File: config.mk
export PLATFORM = asap7
export DESIGN_NAME = spi_slave_rx
export DESIGN_NICKNAME = d
export VERILOG_FILES = /design/src/rtl/spi_pkg.sv /design/src/rtl/spi_sync_bit.sv /design/src/rtl/spi_slave_rx.sv
export SDC_FILE = /design/constraint.sdc
export NUM_CORES = 1
export LEC_CHECK = 0
export ABC_AREA = 1
export BUFFER_PORTS_ARGS = -buffer_cell BUFx2_ASAP7_75t_R
export CORE_MARGIN = 1
export CORE_UTILIZATION = 25
export CORNER = WC
export DETAILED_ROUTE_END_ITERATION = 10
export PLACE_DENSITY = 0.53
export SLEW_MARGIN = 20
export SYNTH_ARGS = -nofsm -noshare
export SYNTH_HDL_FRONTEND = slang
export SYNTH_SLANG_ARGS = --single-unit
File: constraint.sdc
# times in ps, capacitances in fF
create_clock -name CLK -period 1020 [get_ports CLK]
set_input_delay 204 -clock CLK [delete_from_list [all_inputs] [get_ports CLK]]
set_output_delay 204 -clock CLK [all_outputs]
set_load 1 [all_outputs]
File: src/rtl/spi_pkg.sv
// spi_pkg: shared SPI state encoding and default sizing for master and slave
package spi_pkg;
  typedef enum logic {IDLE, SHIFT} state_t;
  localparam int SPI_DATASIZE = 16;
  localparam int SPI_SYNC_STAGES = 2;
  localparam bit CS_ACTIVE_HIGH = 1'b1;
endpackage

File: src/rtl/spi_sync_bit.sv
// spi_sync_bit: N-stage single-bit synchroniser with a selectable reset level
module spi_sync_bit
  import spi_pkg::*;
#(
  parameter int   STAGES  = SPI_SYNC_STAGES,
  parameter logic RST_VAL = 1'b0
) (
  input  logic CLK,
  input  logic RESET,
  input  logic d,
  output logic q
);
  logic [STAGES-1:0] sync_q, sync_d;
  always_comb sync_d = {sync_q[STAGES-2:0], d};
  always_ff @(posedge CLK) sync_q <= RESET ? {STAGES{RST_VAL}} : sync_d;
  assign q = sync_q[STAGES-1];
endmodule

File: src/rtl/spi_slave_rx.sv
// spi_slave_rx: mode-0 MSB-first SPI receiver with VALID/READY output and overrun/frame-error pulses
module spi_slave_rx
  import spi_pkg::*;
#(
  parameter int DATASIZE    = SPI_DATASIZE,
  parameter int SYNC_STAGES = SPI_SYNC_STAGES,
  parameter bit CS_ACTIVE   = CS_ACTIVE_HIGH
) (
  input  logic                CLK,
  input  logic                RESET,
  input  logic                SCK,
  input  logic                MOSI,
  input  logic                CS,
  output logic [DATASIZE-1:0] DATA,
  output logic                VALID,
  input  logic                READY,
  output logic                OVERRUN,
  output logic                FRAME_ERR,
  output logic                BUSY
);
  localparam int CW = $clog2(DATASIZE + 1);
  logic s_sck, s_mosi, s_cs, in_shift, wrap;
  logic sck_d_q, sck_d_d, rise_q, rise_d, mosi_q, mosi_d, act_q, act_d;
  logic done_q, done_d, valid_q, valid_d, overrun_q, overrun_d, frame_err_q, frame_err_d;
  logic [CW-1:0] cnt_q, cnt_d, next_cnt;
  logic [DATASIZE-1:0] shift_q, shift_d, data_q, data_d;
  state_t state_q, state_d;
  spi_sync_bit #(.STAGES(SYNC_STAGES), .RST_VAL(1'b0)) u_sck (.CLK(CLK), .RESET(RESET), .d(SCK), .q(s_sck));
  spi_sync_bit #(.STAGES(SYNC_STAGES), .RST_VAL(1'b0)) u_mosi (.CLK(CLK), .RESET(RESET), .d(MOSI), .q(s_mosi));
  spi_sync_bit #(.STAGES(SYNC_STAGES), .RST_VAL(!CS_ACTIVE)) u_cs (.CLK(CLK), .RESET(RESET), .d(CS), .q(s_cs));
  // rise, MOSI and CS are re-registered together so a CS drop stays aligned with the last rise
  always_comb begin
    in_shift    = state_q == SHIFT;
    sck_d_d     = s_sck;
    rise_d      = s_sck & ~sck_d_q;
    mosi_d      = s_mosi;
    act_d       = s_cs == CS_ACTIVE;
    next_cnt    = cnt_q + CW'(rise_q);
    wrap        = in_shift && rise_q && next_cnt == CW'(DATASIZE);
    state_d     = act_q ? SHIFT : IDLE;
    shift_d     = in_shift && rise_q ? {shift_q[DATASIZE-2:0], mosi_q} : shift_q;
    cnt_d       = in_shift && act_q && !wrap ? next_cnt : '0;
    done_d      = wrap;
    frame_err_d = in_shift && !act_q && !wrap && next_cnt != '0;
    data_d      = done_q && (!valid_q || READY) ? shift_q : data_q;
    valid_d     = done_q || (valid_q && !READY);
    overrun_d   = done_q && valid_q && !READY;
  end
  always_ff @(posedge CLK) begin
    if (RESET) begin
      sck_d_q     <= 1'b0;
      rise_q      <= 1'b0;
      mosi_q      <= 1'b0;
      act_q       <= 1'b0;
      state_q     <= IDLE;
      shift_q     <= '0;
      cnt_q       <= '0;
      done_q      <= 1'b0;
      frame_err_q <= 1'b0;
      data_q      <= '0;
      valid_q     <= 1'b0;
      overrun_q   <= 1'b0;
    end else begin
      sck_d_q     <= sck_d_d;
      rise_q      <= rise_d;
      mosi_q      <= mosi_d;
      act_q       <= act_d;
      state_q     <= state_d;
      shift_q     <= shift_d;
      cnt_q       <= cnt_d;
      done_q      <= done_d;
      frame_err_q <= frame_err_d;
      data_q      <= data_d;
      valid_q     <= valid_d;
      overrun_q   <= overrun_d;
    end
  end
  assign DATA      = data_q;
  assign VALID     = valid_q;
  assign OVERRUN   = overrun_q;
  assign FRAME_ERR = frame_err_q;
  assign BUSY      = state_q == SHIFT;
endmodule

==> results.tsv, run 1 <==
metric	value	unit
run status	completed	
num rows	40	
via count of the routed design	1523	
leakage	407	nW
combinational fraction of design power	3.2	%
dpl cells	300	
most frequent standard cell in the layout excluding fill and tap cells	DFFHQNx1	
power share of the clock group	38.7	%
Int Power	66.4	µW
max-slew headroom at the worst pin	38.6	%
crit end category	output pin	
Die Span Y	13.0	µm
overall fraction of global-route tracks in use	3.00	%
Worst Skew	5.16	ps
fin crit period	451	ps
total gr overflow	0	
non-filler instance count after layout	307	
total number of yosys warnings	1	
Worst EP required	816	ps
# setup viols final	0	
VDD IR-drop max	0.00111	V
vias in the first global route	1478	
number of distinct library cell variants in the gate-level netlist after synthesis	22	
unrepaired setup endpoints after global routing	false	
clock buffers created by TritonCTS	5	
antenna cells	0	
Max Cap Viol	0	
share of cells above drive strength 1	27.8	%
sequential power share	58.2	%
clock transition at the registers of the reported paths	39	ps
half-perimeter wire length after placement	279	µm
pin slew with the least headroom to its limit	197	ps
number of nets in the final layout	233	
power spent charging and discharging nets	15.5	µW
growth of design area from synthesis to finish	11.3	%
clock tree from TritonCTS	built	
fin. max-slew vios	0	
final wirelength	383	µm
average via count per standard cell	4.96	
Post-Route Setup TNS	0	ps
Post-CTS Setup Repair Bufs	0	
synthesized area	30.0	µm²
category of cells accounting for the largest share of critical-path delay	flip-flops	
count of instances resized after the clock tree is built	0	
CTS Root Cell	BUFx4	
buffers added on ports	25	
clk sink count	52	
Filler Cell Count	524	
sw frac	18.8	%
x dimension of the die	13.0	µm
synthesized instance count	220	
sequence of cells on the critical path	INVx1, BUFx2	
synthesized area divided by synthesized cell count	0.136	µm²
arrival time of data at the critical path endpoint	247	ps
Post-Syn Nets	226	
Iteration-0 DRC Markers	22	
remaining number of nets flagged by the antenna check after routing	0	
delay contributed by the slowest stage of the critical path	104	ps
remaining design rule violation count	0	
count of boundary I/O pins	26	
insertion delay to the later sink of the worst-skew pair	83	ps
initial core utilization	25.5	%
DIE AREA	168	µm²
crit path max fanout	3	
area of the placeable core	118	µm²
launching element type of the critical path	flop	
highest-count cells in the layout ignoring fill and taps	DFFHQNx1 (52), INVx1 (32), BUFx2 (27), AOI21x1 (20)	
wire length of the first global-routing pass	656	µm
post-synthesis register bit count	52	
path type of the worst setup path	reg2out	
storage element area	15.2	µm²
number of buffer and inverter stages on the critical path	2	
area of the multi-input gates	11.4	µm²
count of hold-fix buffers inserted at cts	0	
Detailed Routing Iterations Pass 1	3	
number of hold violations in the final report	0	
cell at the slowest stage of the critical path	DFFHQNx1	
average wire per standard cell	1.25	µm
Power Dens Cells	2470	nW/µm²
type of the tightest min-delay check	reg2reg	
Seq/Total Area, Yosys	50.5	%
maximum number of pins on one net before global-route repair	33	
buffers from clock root to sink, at most	2	
RD Place Congestion	0.502	
core occupancy in the finished layout	28.4	%
achievable clock frequency	2210	MHz
H-tree depth reported by CTS	2	
fin crit share	44.3	%
## metrics by stage
step                      worst slack (ps)  hold slack (ps)  area, µm²  total power, mW
after global placement                 494             71.9       32.3           0.0526
after floorplan                        591             71.7       30.0           0.0524
after detailed placement               489             72.1       32.3           0.0526
after CTS                              564             72.0       33.4           0.0832
after global routing                   556             75.0       33.4           0.0846
final                                  569             71.5       33.4           0.0823
## cell type report
cell class              instances  share of cell area (%)
repair buffers                 27                    5.89
flip-flops and latches         52                    45.4
multi-input cells             109                    34.1
inverters                      32                    4.19
clock buffers                   7                    3.45
well taps                      80                    6.98
## routing by layer
layer	routed length, µm	global-route usage (%)
M7	0	0
M6	0	0
M5	11	1.09
M4	29	1.41
M3	166	5.21
M2	176	7.12
## worst reg2reg max path, stage delays in order, from the launching register on
cell      delay [ps]
DFFHQNx1         130
NOR2x2            77
INVx1             26
BUFx2             85
OAI21x1           40
AOI21x1           21
## registers in the layout, summed over array words and instances (netlist names), 2 cells and up
name           cells
DATA              16
shift_q           16
cnt_q              5
u_cs.sync_q        2
u_mosi.sync_q      2
u_sck.sync_q       2
## path summary, 6_finish.rpt
| check | cells after the start | startpoint | slack [ps] | to |
|---|---|---|---|---|
| max | 2 | BUSY | 569 | BUSY |
| min | 1 | u_mosi.sync_q[0] | 71 | u_mosi.sync_q[1] |
| max reg2reg | 5 | rise_q | 624 | FRAME_ERR |
| min reg2reg | 1 | u_mosi.sync_q[0] | 71 | u_mosi.sync_q[1] |
## cell families after synthesis
logic type                count (synthesis)  share of synthesized area, %
AOI/OAI and AO/OA                        57                          20.6
xor gates and xnor gates                  2                          1.12
buffers and inverters                    59                          11.5
DFF                                      52                          50.5
and+or+nand+nor                          50                          16.3
## synth_stat cells
library cell / number / area share [%]
OAI21x1: 4 / 1.6
OR2x2: 1 / 0.29
NOR2x1: 17 / 5.0
NOR3x1: 3 / 1.6
AND3x1: 1 / 0.29
OA211x2: 16 / 6.2
XOR2x1: 1 / 0.58
OA21x2: 1 / 0.34
DFFHQNx1: 52 / 51
AND2x2: 5 / 1.5
AOI21x1: 20 / 7.8
INVx1: 32 / 4.7
XNOR2x2: 1 / 0.53
NAND2x1: 17 / 5.0
AO21x1: 16 / 4.7
NOR2x2: 3 / 1.5
NAND2x2: 1 / 0.49
BUFx6f: 1 / 0.49
BUFx2: 25 / 6.1
BUFx3: 1 / 0.29
AND2x4: 1 / 0.49
OR3x1: 1 / 0.29
## power groups by stage
stage	Clock, mW	Sequential [mW]	Combinational [mW]
2_1_floorplan	0	0.0499	0.00248
3_3_place_gp	0	0.0500	0.00264
3_5_place_dp	0	0.0500	0.00264
4_1_cts	0.0326	0.0479	0.00265
5_1_grt	0.0340	0.0479	0.00277
6_report	0.0318	0.0479	0.00260
No activity file was read; power rests on OpenSTA's default activity.
==> run 2, diff against run 1 <==
PLACE_DENSITY = 0.54   (was 0.53)
clock period = 387 ps   (was 1020 ps; I/O delays follow)
==> results.tsv, run 2 (same netlist as run 1, synthesis figures left out) <==
metric	value	unit	change
wire length of the first global-routing pass	687	µm	+4.7%
half-perimeter wire length after placement	282	µm	+1.0%
# setup viols final	0		unchanged
H-tree depth reported by CTS	2		unchanged
count of hold-fix buffers inserted at cts	0		unchanged
fin crit share	93.8	%	
crit path max fanout	5		+2
max-slew headroom at the worst pin	40.7	%	+2.1 points
maximum number of pins on one net before global-route repair	33		unchanged
clock tree from TritonCTS	built		
Worst Skew	6.29	ps	+1.13 ps
total gr overflow	0		unchanged
vias in the first global route	1527		+3.3%
average via count per standard cell	5.06		+2.0%
num rows	40		unchanged
leakage	413	nW	+1.5%
average wire per standard cell	1.28	µm	+2.3%
Detailed Routing Iterations Pass 1	4		+1
antenna cells	0		unchanged
clock buffers created by TritonCTS	5		unchanged
clk sink count	52		unchanged
count of boundary I/O pins	26		unchanged
remaining number of nets flagged by the antenna check after routing	0		unchanged
Power Dens Cells	6370	nW/µm²	+160%
count of instances resized after the clock tree is built	0		unchanged
pin slew with the least headroom to its limit	190	ps	-6.87 ps
run status	completed		
path type of the worst setup path	reg2reg		
initial core utilization	25.5	%	unchanged
number of hold violations in the final report	0		unchanged
RD Place Congestion	0.522		+4.1%
overall fraction of global-route tracks in use	3.18	%	+0.19 points
buffers added on ports	25		unchanged
highest-count cells in the layout ignoring fill and taps	DFFHQNx1 (52), INVx1 (32), BUFx2 (30), AOI21x1 (20)		
Post-Route Setup TNS	0	ps	unchanged
remaining design rule violation count	0		unchanged
VDD IR-drop max	0.00233	V	+110%
share of cells above drive strength 1	29.0	%	+1.3 points
via count of the routed design	1573		+3.3%
Max Cap Viol	0		unchanged
Post-CTS Setup Repair Bufs	0		unchanged
Iteration-0 DRC Markers	33		+50%
unrepaired setup endpoints after global routing	false		
launching element type of the critical path	flop		
insertion delay to the later sink of the worst-skew pair	85	ps	+2 ps
Cell Area, Placed	32.5	µm²	+0.81%
fin crit period	363	ps	
Filler Cell Count	552		+5.3%
type of the tightest min-delay check	in2reg		
final wirelength	397	µm	+3.7%
final design area excluding fillers	33.6	µm²	+0.70%
crit end category	flop		
most frequent standard cell in the layout excluding fill and tap cells	DFFHQNx1		
Worst EP required	449	ps	-367 ps
fin. max-slew vios	0		unchanged
area of the placeable core	118	µm²	unchanged
clock transition at the registers of the reported paths	40	ps	+2 ps
buffers from clock root to sink, at most	2		unchanged
achievable clock frequency	2750	MHz	
growth of design area from synthesis to finish	12.1	%	
number of nets in the final layout	236		+1.3%
arrival time of data at the critical path endpoint	425	ps	+178 ps
x dimension of the die	13.0	µm	unchanged
Die Span Y	13.0	µm	unchanged
DIE AREA	168	µm²	unchanged
CTS Root Cell	BUFx4		
[run 2: cell types whose count changed in the layout (fill, tap and decap cells not counted), sizes merged]
| cell | previous run | this run |
|---|---|---|
| INV | 32 | 33 |
| BUF | 34 | 37 |
[run 2: path summary, 6_finish.rpt]
check	startpoint	end	slack (ps)	cells after the start
max reg2reg	rise_q	cnt_q[3]	24	7
max	rise_q	cnt_q[3]	24	7
min reg2reg	u_mosi.sync_q[0]	u_mosi.sync_q[1]	64	1
min	RESET	BUSY	19	2
[run 2: cell type report]
| cell class | count | area (µm²) | area share [%] |
|---|---|---|---|
| Multi-Input combinational cell | 109 | 11.4 | 33.9 |
| Tap cell | 80 | 2.33 | 6.94 |
| Inverter | 32 | 1.40 | 4.16 |
| Sequential cell | 52 | 15.2 | 45.1 |
| Clock inverter | 1 | 0.102 | 0.303 |
| Clock buffer | 7 | 1.02 | 3.03 |
| Timing Repair Buffer | 30 | 2.23 | 6.63 |
[run 2: critical path, cell delays in order (launching register included)]
cell and delay [ps]:
DFFHQNx1 120, NOR2x2 45, AND2x4 43, NOR2x2 18, NOR2x1 18, NAND2x1 32, OAI21x1 43, NOR2x1 22
[run 2: stage by stage]
| stage | std cells | hold slack [ps] | worst slack (ps) | util [%] | power [mW] |
|---|---|---|---|---|---|
| after floorplan | 220 | 71.7 | 52.3 | - | 0.137 |
| after global placement | 303 | 71.9 | 34.1 | 27.6 | 0.138 |
| after detailed placement | 303 | 72.1 | 25.3 | 27.6 | 0.138 |
| after CTS | 311 | 17.6 | 20.9 | 28.6 | 0.216 |
| after global routing | 311 | 14.5 | 4.94 | 28.6 | 0.221 |
| final | 311 | 19.2 | 23.9 | 28.6 | 0.214 |
[run 2: report_power, final]
part	internal (mW)	switching, mW	leakage (nW)	total, mW
Combinational	0.00293	0.00349	260	0.00668
Clock	0.0419	0.0396	20.9	0.0816
Sequential	0.125	0.000614	132	0.126
Total	0.170	0.0437	413	0.214
[run 2: per-layer routing]
| layer | GRT usage (%) | vias to the layer above | part of all wire, % | routed length (µm) |
|---|---|---|---|---|
| M1 | - | 696 | - | - |
| M2 | 7.63 | 809 | 48 | 191 |
| M3 | 5.37 | 56 | 40 | 160 |
| M4 | 1.58 | 12 | 7.8 | 31 |
| M5 | 1.21 | 0 | 3.3 | 13 |
| M6 | 0 | 0 | 0 | 0 |
| M7 | 0 | - | 0 | 0 |
==> run 3, diff against run 2 <==
BUFFER_PORTS_ARGS = not set   (was -buffer_cell BUFx2_ASAP7_75t_R)
DONT_BUFFER_PORTS = 1   (was not set)
PLACE_DENSITY = 0.52   (was 0.54)
==> results.tsv, run 3 (same netlist as run 1, synthesis figures left out) <==
metric	value	unit	change
clock tree from TritonCTS	built		
fin crit period	360	ps	-3.07 ps
remaining number of nets flagged by the antenna check after routing	0		unchanged
buffers added on ports	0		-100%
overall fraction of global-route tracks in use	3.07	%	-0.11 points
cell at the slowest stage of the critical path	DFFHQNx2		
antenna cells	0		unchanged
RD Place Congestion	0.517		-1.1%
fin crit share	93.0	%	-0.79 points
Min Hold Slack	3.62	ps	-15.6 ps
arrival time of data at the critical path endpoint	420	ps	-5 ps
wire length of the first global-routing pass	649	µm	-5.5%
Worst Skew	4.91	ps	-1.38 ps
vias in the first global route	1379		-9.7%
Worst EP required	447	ps	-2 ps
x dimension of the die	13.0	µm	unchanged
DIE AREA	168	µm²	unchanged
most frequent standard cell in the layout excluding fill and tap cells	DFFHQNx1		
share of cells above drive strength 1	20.5	%	-8.5 points
Cell Area, Placed	30.5	µm²	-6.1%
clock transition at the registers of the reported paths	39	ps	-2 ps
# setup viols final	0		unchanged
final design area excluding fillers	31.3	µm²	-6.8%
clock buffers created by TritonCTS	5		unchanged
via count of the routed design	1473		-6.4%
Filler Cell Count	511		-7.4%
pin slew with the least headroom to its limit	181	ps	-8.95 ps
count of boundary I/O pins	26		unchanged
Final Worst Setup Slack	27.0	ps	+3.07 ps
Iteration-0 DRC Markers	49		+48%
leakage	352	nW	-15%
final wirelength	397	µm	unchanged
achievable clock frequency	2780	MHz	+0.85%
num rows	40		unchanged
storage element area	15.2	µm²	about the same
total gr overflow	0		unchanged
half-perimeter wire length after placement	282	µm	unchanged
crit path max fanout	5		unchanged
average wire per standard cell	1.39	µm	+9.1%
area of the multi-input gates	11.4	µm²	unchanged
number of buffer and inverter stages on the critical path	0		unchanged
Post-Route Setup TNS	0	ps	unchanged
max-slew headroom at the worst pin	43.5	%	+2.8 points
number of nets in the final layout	213		-9.7%
crit end category	flop		
run status	completed		
CTS Root Cell	BUFx4		
Power Dens Cells	5880	nW/µm²	-7.6%
area of the placeable core	118	µm²	unchanged
clk sink count	52		unchanged
delay contributed by the slowest stage of the critical path	127	ps	+7 ps
unrepaired setup endpoints after global routing	false		
core occupancy in the finished layout	26.6	%	-2.0 points
type of the tightest min-delay check	in2reg		
insertion delay to the later sink of the worst-skew pair	82	ps	-3 ps
fin. max-slew vios	0		unchanged
Max Cap Viol	0		unchanged
average via count per standard cell	5.17		+2.2%
buffers from clock root to sink, at most	2		unchanged
VDD IR-drop max	0.00259	V	+11%
H-tree depth reported by CTS	2		unchanged
path type of the worst setup path	reg2reg		
growth of design area from synthesis to finish	4.42	%	
Detailed Routing Iterations Pass 1	2		-2
Die Span Y	13.0	µm	unchanged
category of cells accounting for the largest share of critical-path delay	flip-flops		
number of hold violations in the final report	0		unchanged
sequence of cells on the critical path	NOR2x2, NAND2x2, XOR2x1, NAND2x1, OAI21x1, NOR2x1		
Setup WS pre-CTS	12.4	ps	-12.9 ps
initial core utilization	25.5	%	unchanged
maximum number of pins on one net before global-route repair	33		unchanged
remaining design rule violation count	0		unchanged
launching element type of the critical path	flop		
highest-count cells in the layout ignoring fill and taps	DFFHQNx1 (51), INVx1 (32), AOI21x1 (20), NOR2x1 (17), NAND2x1 (17)		
==> run 3: path summary, 6_finish.rpt <==
path                         start           to  slack [ps]  depth (start not counted)
setup / recovery            rise_q     cnt_q[4]          27                          6
hold / removal               RESET  shift_q[13]           4                          2
setup reg to reg            rise_q     cnt_q[4]          27                          6
hold reg to reg   u_mosi.sync_q[1]       mosi_q          70                          1
==> run 3: power breakdown <==
group          leakage (nW)  total [mW]  internal (mW)  switching, mW
clock network          8.25      0.0525         0.0185         0.0341
logic                   211     0.00560        0.00264        0.00275
registers               133       0.126          0.125       0.000647
==> run 3: stage by stage <==
step / instances / power, mW
after floorplan: 220 / 0.137
after global placement: 276 / 0.136
after detailed placement: 276 / 0.136
after CTS: 285 / 0.186
after global routing: 285 / 0.190
final: 285 / 0.184
==> run 3: area by class of cell <==
type	count	share of cell area (%)
multi-input cells	109	36.3
well taps	80	7.45
inverters	32	4.47
flip-flops and latches	52	48.4
repair buffers	7	1.68
clock buffers	5	1.63
==> run 3: layer usage <==
| metal | vias to the layer above | GRT usage (%) | wire length [µm] |
|---|---|---|---|
| M1 | 647 | - | - |
| M2 | 763 | 7.26 | 180 |
| M3 | 51 | 5.30 | 170 |
| M4 | 12 | 1.46 | 34 |
| M5 | 0 | 1.19 | 11 |
| M6 | 0 | 0 | 0 |
| M7 | - | 0 | 0 |
==> run 3: what timing repair did <==
| action | 4_1_cts | 5_1_grt |
|---|---|---|
| gates resized for setup | 0 | 1 |
| hold buffers | 4 | 0 |
| setup endpoints to repair | 0 | 5 |
| setup buffers | 0 | 0 |
| endpoints found under the hold margin | 11 | 0 |
